$ cat config.mk
export PLATFORM = ihp-sg13g2
export DESIGN_NAME = i2c_arbiter
export DESIGN_NICKNAME = d
export VERILOG_FILES = /design/src/rtl/i2c_arbiter_pkg.sv /design/src/rtl/i2c_arbiter_rr.sv /design/src/rtl/i2c_arbiter.sv
export SDC_FILE = /design/constraint.sdc
export NUM_CORES = 1
export LEC_CHECK = 0
export BUFFER_PORTS_ARGS = -buffer_cell sg13g2_buf_2
export CORE_MARGIN = 17
export CORE_UTILIZATION = 30
export DETAILED_ROUTE_END_ITERATION = 8
export HOLD_SLACK_MARGIN = 0.06
export PLACE_DENSITY = 0.49
export SYNTH_ARGS = -nofsm -noshare
export SYNTH_HDL_FRONTEND = slang
export SYNTH_SLANG_ARGS = --single-unit
$ cat constraint.sdc
create_clock -name clk -period 1.2 [get_ports clk]
set_input_delay 0.18 -clock clk [delete_from_list [all_inputs] [get_ports clk]]
set_output_delay 0.18 -clock clk [all_outputs]
set_load 0.1 [all_outputs]
$ cat src/rtl/i2c_arbiter_pkg.sv
// Shared definitions for the two-requester I2C register-write arbiter:
// master register selects, start command, FSM state codes and the latched request record.
package i2c_arbiter_pkg;

  localparam logic [2:0] CONTROL_REG       = 3'd0;
  localparam logic [2:0] SLAVE_ADDRESS     = 3'd1;
  localparam logic [2:0] SLAVE_REG_ADDRESS = 3'd2;
  localparam logic [2:0] SLAVE_DATA_1      = 3'd3;

  localparam logic [7:0] START_CMD = 8'h01;

  typedef logic [2:0] state_t;

  localparam state_t ST_IDLE      = 3'd0;
  localparam state_t ST_WR_SLV    = 3'd1;
  localparam state_t ST_WR_REG    = 3'd2;
  localparam state_t ST_WR_DATA   = 3'd3;
  localparam state_t ST_WR_CTRL   = 3'd4;
  localparam state_t ST_WAIT_BUSY = 3'd5;
  localparam state_t ST_WAIT_DONE = 3'd6;
  localparam state_t ST_RESP      = 3'd7;

  typedef struct packed {
    logic [7:0] dev_addr;
    logic [7:0] reg_addr;
    logic [7:0] data;
  } req_t;

endpackage

$ cat src/rtl/i2c_arbiter_rr.sv
// Two-way round-robin grant: on a tie the requester not granted last wins.
module rr_arbiter2 (
  input  logic [1:0] req,
  input  logic       last,
  output logic [1:0] grant
);

  always_comb begin
    grant = 2'b00;
    case (req)
      2'b01:   grant = 2'b01;
      2'b10:   grant = 2'b10;
      2'b11:   grant = last ? 2'b01 : 2'b10;
      default: grant = 2'b00;
    endcase
  end

endmodule

$ cat src/rtl/i2c_arbiter.sv
// Arbitrates two requesters onto one I2C master: writes slave/reg/data/start,
// waits for completion, retries NACKs up to MAX_RETRY and aborts on TIMEOUT.
module i2c_arbiter
  import i2c_arbiter_pkg::*;
#(
  parameter int MAX_RETRY = 3,
  parameter int TIMEOUT   = 65535
) (
  input  logic        clk,
  input  logic        reset_n,
  input  logic [1:0]  req_valid,
  input  logic [15:0] req_dev_addr,
  input  logic [15:0] req_reg_addr,
  input  logic [15:0] req_data,
  output logic [1:0]  req_accept,
  output logic [1:0]  rsp_valid,
  output logic        rsp_ok,
  output logic [2:0]  i2c_address,
  output logic [7:0]  i2c_writedata,
  output logic        i2c_write,
  input  logic        i2c_ready,
  input  logic        i2c_success
);

  localparam int RW = (MAX_RETRY < 1) ? 1 : $clog2(MAX_RETRY + 1);
  localparam int TW = (TIMEOUT < 2) ? 1 : $clog2(TIMEOUT + 1);

  state_t          state;
  logic [1:0]      grant;
  logic            gidx;
  logic            take;
  logic            last_q;
  logic            armed_q;
  logic            sel_q;
  logic            ok_q;
  logic [RW-1:0]   retry_q;
  logic [TW-1:0]   wait_q;
  logic            wait_expired;
  req_t            req_q;

  rr_arbiter2 u_rr (
    .req   (req_valid),
    .last  (last_q),
    .grant (grant)
  );

  // armed_q holds off grants during reset so req_accept stays low until release
  assign take         = (state == ST_IDLE) && armed_q && (|req_valid);
  assign gidx         = grant[1];
  assign wait_expired = (wait_q == TW'(TIMEOUT - 1));

  always_ff @(posedge clk or negedge reset_n) begin
    if (!reset_n) begin
      state   <= ST_IDLE;
      last_q  <= 1'b1;
      armed_q <= 1'b0;
      sel_q   <= 1'b0;
      ok_q    <= 1'b0;
      retry_q <= '0;
      wait_q  <= '0;
    end else begin
      armed_q <= 1'b1;
      case (state)
        ST_IDLE: begin
          if (take) begin
            sel_q  <= gidx;
            last_q <= gidx;
            state  <= ST_WR_SLV;
          end
        end
        ST_WR_SLV:  state <= ST_WR_REG;
        ST_WR_REG:  state <= ST_WR_DATA;
        ST_WR_DATA: state <= ST_WR_CTRL;
        ST_WR_CTRL: begin
          wait_q <= '0;
          state  <= ST_WAIT_BUSY;
        end
        ST_WAIT_BUSY: begin
          if (!i2c_ready) begin
            wait_q <= '0;
            state  <= ST_WAIT_DONE;
          end else if (wait_expired) begin
            ok_q  <= 1'b0;
            state <= ST_RESP;
          end else begin
            wait_q <= wait_q + 1'b1;
          end
        end
        ST_WAIT_DONE: begin
          if (i2c_ready) begin
            if (i2c_success) begin
              ok_q  <= 1'b1;
              state <= ST_RESP;
            end else if (retry_q < RW'(MAX_RETRY)) begin
              retry_q <= retry_q + 1'b1;
              state   <= ST_WR_SLV;
            end else begin
              ok_q  <= 1'b0;
              state <= ST_RESP;
            end
          end else if (wait_expired) begin
            ok_q  <= 1'b0;
            state <= ST_RESP;
          end else begin
            wait_q <= wait_q + 1'b1;
          end
        end
        ST_RESP: begin
          retry_q <= '0;
          state   <= ST_IDLE;
        end
        default: state <= ST_IDLE;
      endcase
    end
  end

  // Request bytes are data, not control: captured only at grant, never reset
  always_ff @(posedge clk) begin
    if (take) begin
      req_q.dev_addr <= gidx ? req_dev_addr[15:8] : req_dev_addr[7:0];
      req_q.reg_addr <= gidx ? req_reg_addr[15:8] : req_reg_addr[7:0];
      req_q.data     <= gidx ? req_data[15:8]     : req_data[7:0];
    end
  end

  always_comb begin
    i2c_write     = 1'b0;
    i2c_address   = 3'd0;
    i2c_writedata = 8'h00;
    case (state)
      ST_WR_SLV: begin
        i2c_write     = 1'b1;
        i2c_address   = SLAVE_ADDRESS;
        i2c_writedata = req_q.dev_addr;
      end
      ST_WR_REG: begin
        i2c_write     = 1'b1;
        i2c_address   = SLAVE_REG_ADDRESS;
        i2c_writedata = req_q.reg_addr;
      end
      ST_WR_DATA: begin
        i2c_write     = 1'b1;
        i2c_address   = SLAVE_DATA_1;
        i2c_writedata = req_q.data;
      end
      ST_WR_CTRL: begin
        i2c_write     = 1'b1;
        i2c_address   = CONTROL_REG;
        i2c_writedata = START_CMD;
      end
      default: begin
        i2c_write     = 1'b0;
        i2c_address   = 3'd0;
        i2c_writedata = 8'h00;
      end
    endcase
  end

  assign req_accept = take ? grant : 2'b00;
  assign rsp_valid  = (state == ST_RESP) ? (sel_q ? 2'b10 : 2'b01) : 2'b00;
  assign rsp_ok     = (state == ST_RESP) && ok_q;

endmodule
==> impl_metrics.json, run 1 <==
{
  "placed_cell_area_um2": 6583,
  "path_cells": "buf_1 > mux2_1 > a22oi_1 > nor2_2 > buf_16",
  "slew_violations": 0,
  "synth_area_leader_cell": "dfrbpq_1",
  "routabilityCongestion": 0.5295,
  "finalWorstSetupSlack_ns": -0.05469,
  "dp.cells": 440,
  "die_h_um": 164.0,
  "clock_latency_ns": 0.23,
  "dr.pass1.iters": 4,
  "post_drt_wl_per_cell_um": 24.64,
  "final_common_cell": "buf_2",
  "placementRows": 33,
  "clock_sinks": 49,
  "seq_area_frac_synth_pct": 47.35,
  "antenna_found_initial": 0,
  "yosysWarnings": 1,
  "antennaDiodeCount": 0,
  "synth.avg_cell_area_um2": 15.95,
  "post-route-drc-count": 0,
  "core_um2": 16170,
  "clk_pin_slew_ns": 0.05,
  "power.density_nw_per_um2": 1039,
  "fin_area_um2": 7071,
  "cts_hold_buffers": 0,
  "worst_pin_slew_ns": 0.2718,
  "fill_cells": 1017,
  "wl_mm": 11.76,
  "finalSetupViolCount": 11,
  "arrival_ns": 1.07,
  "dp_hpwl_mm": 9.150,
  "finalCritPeriodShare_pct": 104.6,
  "synth_area_um2": 5071,
  "cts_tree": "done",
  "port_buffers": 69,
  "max_cap_viol_count": 0,
  "start_util_pct": 31.37,
  "wl_metal2_mm": 6.486,
  "first_global_vias": 2812,
  "ctsRootBufferMaster": "buf_4",
  "synth_area_leaders": "dfrbpq_1 (47%), nand2_1 (9.2%), a22oi_1 (7.3%), nor2_1 (3.4%), o21ai_1 (3.4%)",
  "end_kind": "primary output",
  "hold_path.class": "input port to flip-flop",
  "die_w_um": 164.0,
  "finalHoldViolations": 0,
  "status": "finished with violations",
  "drv_fanout": 0,
  "rsz0062_at_grt": "true",
  "taps": 0,
  "multi_input_area_um2": 2341,
  "final_cells": 477,
  "clockBufferDepth": 2,
  "grtUsageTotal_pct": 6.030,
  "slowest_delay_ns": 0.23,
  "nNetsFinal": 526,
  "fin_tns_setup_ns": -0.4195,
  "ant_nets": 0,
  "synthCells": 318,
  "grt_max_degree": 9,
  "via_per_inst": 5.524,
  "power.total_mw": 7.347,
  "ys_ff_latch": 49,
  "maxUsedRoutingLayer": "Metal5",
  "required_ns": 1.02,
  "min_period_ns": 1.255,
  "wl_metal3_mm": 5.044,
  "die_area_um2": 26900,
  "start_kind": "flip-flop",
  "grt_overflow_total": 0,
  "area_delta_synth_final_pct": 39.43,
  "num_vias": 2635,
  "leakagePower_nw": 615.1,
  "ioPinCount": 71,
  "drive_above_1_share_pct": 28.51,
  "synth_top_area_share_pct": 47.35,
  "worst-path-max-fanout": 6,
  "route.metal4.wl_um": 216,
  "slowest_stage": "dfrbpq_2",
  "fmax_ghz": 0.7970,
  "finalClockSkew_ns": 0.006217,
  "synth_top_flop_cell": "dfrbpq_1",
  "peakVddDrop_v": 0.02784,
  "slew_headroom_pct": 89.16,
  "fin_util_pct": 43.74,
  "path_class": "flip-flop to primary output",
  "final_cell_mix": "buf_2 (69), nand2_1 (62), dfrbpq_1 (46)",
  "drtIter0Drc": 174,
  "h-tree-depth": 3,
  "ys_types": 32,
  "grt_pass1_wl_mm": 18.17,
  "cts_buffers": 9,
  "seqCellArea_um2": 2406,
  "violations": "setup timing"
}
[timing repair]
item,in CTS,in global routing
pin swaps,10,8
setup endpoints to repair,16,52
cloned,0,0
gates resized for setup,24,16
setup buffers,15,8
[worst max-delay path: cells and delay by family (launching register included)]
kind / cells / cell delay [ns]
buffers and inverters: 2 / 0.24
AO/OA/AOI/OAI: 1 / 0.11
AND/OR/NAND/NOR: 1 / 0.08
multiplexers: 1 / 0.18
flip-flops: 1 / 0.23
[cell type report]
cell class	instances	area share, %
Tie cell	26	2.669
Inverter	7	0.5902
Clock buffer	9	1.848
Timing Repair Buffer	143	27.23
Sequential cell	49	34.03
Multi-Input combinational cell	236	33.10
Clock inverter	7	0.5389
[routing by layer]
layer	GRT usage [%]	up-vias
Metal1	-	1429
Metal2	15.32	1164
Metal3	9.454	40
Metal4	0	2
Metal5	0	-
[state kept, by name, indices dropped and copies added, names as in the netlist]
name,flops
sel_q,1
req_q,24
ok_q,1
wait_q,16
last_q,1
armed_q,1
retry_q,2
state,3
[kinds of logic (layout without fill, tap and decap cells)]
family                    count (synthesis)  in the layout  share of synthesized area, %
DFF                                      49             49                         47.35
and+or+nand+nor                         143            143                         23.66
AOI/OAI and AO/OA                        75             75                         15.36
muxes                                     8              8                         2.863
buffers and inverters                    31            166                         7.623
xor gates and xnor gates                 10             10                         2.863
other                                     2             26                        0.2863
[through the flow]
stage                     worst slack, ns  hold WS [ns]
after global routing              -0.1591       0.07551
after floorplan                   -0.2478        0.2617
final                            -0.05469       0.09509
after detailed placement          0.01594        0.2842
after global placement            0.05088        0.2827
after CTS                        -0.07906       0.08013
[path summary, 6_finish.rpt]
check | start | cells after the start | slack (ns) | endpoint
worst max-delay path | state[0] | 5 | -0.05 | i2c_writedata[6]
worst min-delay path | req_data[13] | 3 | 0.1 | req_q[5]
worst max register to register | state[0] | 12 | -0.02 | wait_q[0]
worst min register to register | retry_q[1] | 2 | 0.30 | retry_q[1]
max in group asynchronous | reset_n | 2 | 0.70 | sel_q
min in group asynchronous | reset_n | 1 | 0.18 | wait_q[2]
[report_power, final]
group / internal (mW) / switching, mW / total (mW)
Sequential: 2.90 / 0.230 / 3.13
Combinational: 1.66 / 1.88 / 3.54
Clock: 0.294 / 0.383 / 0.678
Total: 4.85 / 2.49 / 7.35
[cells in the mapped netlist, types with 6 or more instances]
library cell / count
a21o_1: 9
buf_4: 6
a22oi_1: 34
and3_1: 6
buf_1: 8
dfrbpq_1: 49
xor2_1: 9
o21ai_1: 19
nor3_1: 6
and2_1: 9
nand2_1: 64
a21oi_1: 12
nor2_1: 24
mux2_1: 8
nand3_1: 12
Note: power is estimated with default switching activity, not from simulation.
==> run 2: changes to the inputs <==
Settings changed: CORE_MARGIN 17 to default.
==> run 2 against run 1 <==
  * The flow still finishes with violations (setup timing)
  * Setup slack improved by 0.0059 ns
  * Sequential power is essentially flat
  * Final cell count up 0.42%
  * Sequential cell count unchanged
  * Clock power grew 1%
  * Power increased by 0.79%
  * Critical path depth rose by 1
  * Die area grew 1.2%
  * Sequential share of layout area rose by 0.067 points
  * Combinational power barely moved
  * Non-clock buffer count rose by 2
  * Critical path type unchanged
  * Critical endpoint is now i2c_writedata[1]
==> impl_metrics.json, run 2 (same netlist as run 1, synthesis figures left out) <==
{
  "power.density_nw_per_um2": 1045,
  "final_cell_mix": "buf_2 (69), nand2_1 (63), buf_1 (44)",
  "peakVddDrop_v": 0.008646,
  "dp_hpwl_mm": 9.276,
  "drive_above_1_share_pct": 30.27,
  "ioPinCount": 71,
  "p_switching_mw": 2.520,
  "min_period_ns": 1.249,
  "path_cells": "buf_8 > nor2b_2 > buf_8 > a22oi_1 > nor2_2 > buf_16",
  "slowest_stage": "dfrbpq_2",
  "clockBufferDepth": 2,
  "grt_pass1_wl_mm": 18.60,
  "dr.pass1.iters": 4,
  "num_vias": 2695,
  "start_kind": "flip-flop",
  "clock_sinks": 49,
  "cts_tree": "done",
  "rsz0062_at_grt": "true",
  "largestRegisters": "req_q x24, wait_q x16, state x3",
  "arrival_ns": 1.07,
  "largest_register_ffs": 24,
  "cts_buffers": 9,
  "cpMostUsedCell": "buf_8",
  "grtUsageTotal_pct": 6.189,
  "slew_headroom_pct": 89.66,
  "grt_overflow_total": 0,
  "drtIter0Drc": 127,
  "slew_violations": 0,
  "path_class": "flip-flop to primary output",
  "end_kind": "primary output",
  "h-tree-depth": 3,
  "wl_mm": 11.91,
  "fill_cells": 1055,
  "routabilityCongestion": 0.5255,
  "status": "finished with violations",
  "leakagePower_nw": 644.6,
  "drv_fanout": 0,
  "die_w_um": 165.0,
  "comb_power_share_pct": 48.1,
  "violations": "setup timing",
  "hold-path-endpoint": "req_q[5]",
  "final_common_cell": "buf_2",
  "start_util_pct": 30.45,
  "power.internal_mw": 4.884,
  "required_ns": 1.02,
  "crit_buf_inv": 3,
  "reg2reg_to": "wait_q[2]",
  "die_area_um2": 27230,
  "crit_family": "buffers and inverters",
  "via_per_inst": 5.626,
  "ctsRootBufferMaster": "buf_4",
  "area_delta_synth_final_pct": 39.68,
  "die_h_um": 165.0,
  "rr_worst_depth": 9,
  "worst-path-max-fanout": 7,
  "taps": 0,
  "post-route-drc-count": 0,
  "max_cap_viol_count": 0,
  "antennaDiodeCount": 0,
  "holdPathStages": 3,
  "seqPwrFrac_pct": 42.7,
  "port_buffers": 69,
  "slowest_delay_ns": 0.22,
  "finalSetupViolCount": 10,
  "finalCritPeriodShare_pct": 104.1,
  "finalHoldViolations": 0,
  "hold_start": "req_data[13]",
  "clock_latency_ns": 0.24,
  "grt_max_degree": 9,
  "finalWorstSetupSlack_ns": -0.04882,
  "power_frac_clock_pct": 9.2,
  "first_global_vias": 2970,
  "hold_path.class": "input port to flip-flop",
  "core_um2": 16660,
  "ant_nets": 0,
  "antenna_found_initial": 0,
  "post_drt_wl_per_cell_um": 24.86,
  "placementRows": 34,
  "top_register": "req_q",
  "p_sw_share_pct": 34.03,
  "r2r_start": "state[0]",
  "power.total_mw": 7.405,
  "nNetsFinal": 528,
  "r2r_setup_slack_ns": 0.04,
  "fmax_ghz": 0.8008,
  "fin_tns_setup_ns": -0.3987,
  "finalClockSkew_ns": 0.008200,
  "clk_pin_slew_ns": 0.05,
  "worst_pin_slew_ns": 0.2592
}
## run 2: cell count changes in the layout (fill, tap and decap cells not counted), sizes merged
cell  delta
buf      +2
## run 2: what timing repair did
action | 4_1_cts | 5_1_grt
setup buffers | 11 | 13
endpoints found under the hold margin | 0 | 0
endpoints found under the setup margin | 17 | 39
gates resized for setup | 28 | 32
hold buffers | 0 | 0
pin swaps | 11 | 16
## run 2: through the flow
step | cells | worst slack, ns | hold slack (ns) | utilization (%) | instance area (µm²)
CTS | 466 | -0.06326 | 0.08130 | 41.12 | 6849
global placement | 439 | 0.05575 | 0.2766 | 38.93 | 6485
global route | 479 | -0.1351 | 0.06816 | 42.53 | 7083
finish | 479 | -0.04882 | 0.09144 | 42.53 | 7083
detailed placement | 439 | 0.01093 | 0.2801 | 38.93 | 6485
floorplan | 342 | -0.2478 | 0.2617 | - | 5365
## run 2: power by group through the flow
stage / registers, mW / logic [mW] / clock network, mW
after global placement: 3.19 / 3.09 / 0
after floorplan: 3.04 / 2.17 / 0
after global routing: 3.21 / 3.82 / 0.783
after detailed placement: 3.19 / 3.11 / 0
after CTS: 3.16 / 3.36 / 0.709
final: 3.16 / 3.56 / 0.685
## run 2: worst min-delay path, delay by kind of cell
family                 cells  cell delay (ns)
AND/OR/NAND/NOR            2             0.07
buffers and inverters      1             0.06
## run 2: per-layer routing
layer   up-vias  global-route usage [%]  share of wire [%]  wire length (µm)
Metal5        -                       0                  0                 0
Metal4        0                       0                1.0               121
Metal3       30                   10.78                 48              5737
Metal2     1228                   14.30                 51              6051
Metal1     1437                       -                  -                 -
## run 2: area by class of cell
cell class | count | area [µm²] | share of cell area [%]
Clock buffer | 9 | 130.6 | 1.844
Tie cell | 26 | 188.7 | 2.664
Inverter | 7 | 41.73 | 0.5891
Clock inverter | 7 | 38.10 | 0.5379
Sequential cell | 49 | 2415 | 34.09
Timing Repair Buffer | 145 | 1920 | 27.10
Multi-Input combinational cell | 236 | 2350 | 33.17
## run 2: worst max-delay path by stage
| stage | startpoint | end | slack, ns | cells after the start |
|---|---|---|---|---|
| floorplan | state[0] | i2c_writedata[1] | -0.25 | 5 |
| global placement | state[0] | i2c_writedata[5] | 0.06 | 6 |
| detailed placement | state[0] | i2c_writedata[5] | 0.01 | 6 |
| CTS | state[0] | i2c_writedata[3] | -0.06 | 6 |
| global route | state[0] | i2c_writedata[5] | -0.14 | 6 |
| finish | state[1] | i2c_writedata[1] | -0.05 | 6 |
==> run 3: changes to the inputs <==
Settings changed: CORE_UTILIZATION 30 to 48, PLACE_DENSITY 0.49 to 0.73.
==> run 3 against run 2 <==
  * The run still ends with setup timing unresolved
  * Sequential cell count is the same
  * Hold slack improved by 0.015 ns
  * Fmax decreased by 0.36%
  * Wire length down 6.1%
  * Critical path type unchanged
  * Largest power group unchanged
==> impl_metrics.json, run 3 (same netlist as run 1, synthesis figures left out) <==
{
  "taps": 0,
  "r2r_start": "state[0]",
  "cts_buffers": 9,
  "drive_above_1_share_pct": 26.35,
  "clock_sinks": 49,
  "pre_cts_slack_ns": 0.02912,
  "num_vias": 2630,
  "cts_hold_buffers": 0,
  "grt_max_degree": 9,
  "h-tree-depth": 3,
  "clockBufferDepth": 2,
  "fin_tns_setup_ns": -0.2348,
  "leakagePower_nw": 254.5,
  "slowest_delay_ns": 0.23,
  "top_register": "req_q",
  "nNetsFinal": 512,
  "grt_overflow_total": 0,
  "finalWorstSetupSlack_ns": -0.05337,
  "required_ns": 1.02,
  "die_w_um": 137.8,
  "ctsRootBufferMaster": "buf_4",
  "clock_latency_ns": 0.23,
  "core_um2": 10050,
  "dr.pass1.iters": 4,
  "largestRegisters": "req_q x24, wait_q x16, state x3",
  "power.internal_mw": 4.817,
  "hold-path-endpoint": "req_q[22]",
  "via_per_inst": 5.680,
  "wl_mm": 11.18,
  "r2r_setup_slack_ns": 0.07,
  "p_switching_mw": 2.478,
  "start_util_pct": 50.47,
  "holdPathStages": 3,
  "seqPwrFrac_pct": 42.9,
  "violations": "setup timing",
  "min_period_ns": 1.253,
  "drv_fanout": 0,
  "hold_start": "req_dev_addr[14]",
  "clk_pin_slew_ns": 0.05,
  "comb_power_share_pct": 47.9,
  "routabilityCongestion": 0.5439,
  "finalHoldViolations": 0,
  "peakVddDrop_v": 0.01214,
  "path_class": "flip-flop to primary output",
  "fmax_ghz": 0.7978,
  "slew_headroom_pct": 89.60,
  "antenna_found_initial": 0,
  "final_cell_mix": "buf_2 (65), nand2_1 (64), dfrbpq_1 (47)",
  "status": "finished with violations",
  "placementRows": 26,
  "worst-path-max-fanout": 7,
  "grtUsageTotal_pct": 7.919,
  "fin_util_pct": 68.42,
  "finalCritPeriodShare_pct": 104.4,
  "crit_family": "simple AND/OR/NAND/NOR gates",
  "first_global_vias": 2695,
  "post-route-drc-count": 0,
  "ant_nets": 0,
  "path_cells": "buf_4 > nand2_1 > nor2_1 > and2_2 > buf_16",
  "drtIter0Drc": 138,
  "cts_tree": "done",
  "rsz0062_at_grt": "true",
  "max_cap_viol_count": 0,
  "start_kind": "flip-flop",
  "p_sw_share_pct": 33.97,
  "reg2reg_to": "req_q[13]",
  "die_h_um": 137.8,
  "grt_pass1_wl_mm": 17.22,
  "power.density_nw_per_um2": 1061,
  "slowest_stage": "dfrbpq_2",
  "hold_path.class": "input port to flip-flop",
  "port_buffers": 69,
  "slew_violations": 0,
  "dp_hpwl_mm": 8.784,
  "post_drt_wl_per_cell_um": 24.15,
  "area_delta_synth_final_pct": 35.56,
  "rr_worst_depth": 8,
  "finalSetupViolCount": 10,
  "die_area_um2": 18980,
  "arrival_ns": 1.07,
  "power_frac_clock_pct": 9.2,
  "finalClockSkew_ns": 0.005048,
  "end_kind": "primary output",
  "final_common_cell": "buf_2",
  "fin_area_um2": 6875,
  "largest_register_ffs": 24,
  "crit_buf_inv": 2,
  "antennaDiodeCount": 0,
  "placed_cell_area_um2": 6519,
  "worst_pin_slew_ns": 0.2608,
  "ioPinCount": 71
}
==> run 3: cell types whose count changed in the layout (fill, tap and decap cells not counted), moves of 4 or more <==
cell,delta
buf_8,-7
dfrbpq_2,-6
buf_2,-4
buf_1,-6
dfrbpq_1,+6
==> run 3: worst max path at each step <==
stage	from	endpoint	slack, ns	depth (start not counted)
6_report	state[0]	rsp_valid[1]	-0.05	5
4_1_cts	state[0]	rsp_valid[0]	-0.04	5
2_1_floorplan	state[0]	i2c_writedata[1]	-0.25	5
5_1_grt	state[2]	rsp_valid[1]	-0.13	5
3_5_place_dp	state[1]	req_q[3]	0.03	6
3_3_place_gp	state[0]	wait_q[3]	0.09	6
==> run 3: layout make-up <==
| cell class | count | area (µm²) |
|---|---|---|
| Multi-Input combinational cell | 236 | 2321 |
| Clock buffer | 9 | 130.6 |
| Tie cell | 26 | 188.7 |
| Inverter | 7 | 41.73 |
| Clock inverter | 7 | 38.10 |
| Sequential cell | 49 | 2404 |
| Timing Repair Buffer | 129 | 1751 |
| Fill cell | 491 | 3173 |
==> run 3: what timing repair did <==
item,4_1_cts,5_1_grt
hold endpoints to repair,0,0
setup endpoints to repair,15,44
resized for setup,17,10
setup buffers,4,8
pin swaps,5,11
==> run 3: worst min-delay path: stages <==
cell	delay (ns)
buf_2	0.06
nand2_1	0.03
nand2_1	0.04
==> run 3: metal layers <==
metal / track usage (%) / share of wire, % / wire length [µm] / vias up
Metal3: 13.53 / 46 / 5194 / 59
Metal1: - / - / - / 1399
Metal4: 0 / 2.7 / 304 / 0
Metal2: 18.75 / 51 / 5681 / 1172
Metal5: 0 / 0 / 0 / -
==> run 3: through the flow <==
step / hold WS (ns) / cells / power (mW)
after global routing: 0.08355 / 463 / 7.636
after detailed placement: 0.2824 / 436 / 6.451
after CTS: 0.09732 / 456 / 7.241
after global placement: 0.2753 / 436 / 6.399
final: 0.1064 / 463 / 7.295
after floorplan: 0.2617 / 342 / 5.209
==> run 3: power by group through the flow <==
stage	Clock (mW)	Combinational, mW	Sequential [mW]
after floorplan	0	2.17	3.04
after global placement	0	3.26	3.14
after detailed placement	0	3.30	3.16
after CTS	0.687	3.42	3.13
after global routing	0.746	3.72	3.17
final	0.670	3.50	3.13
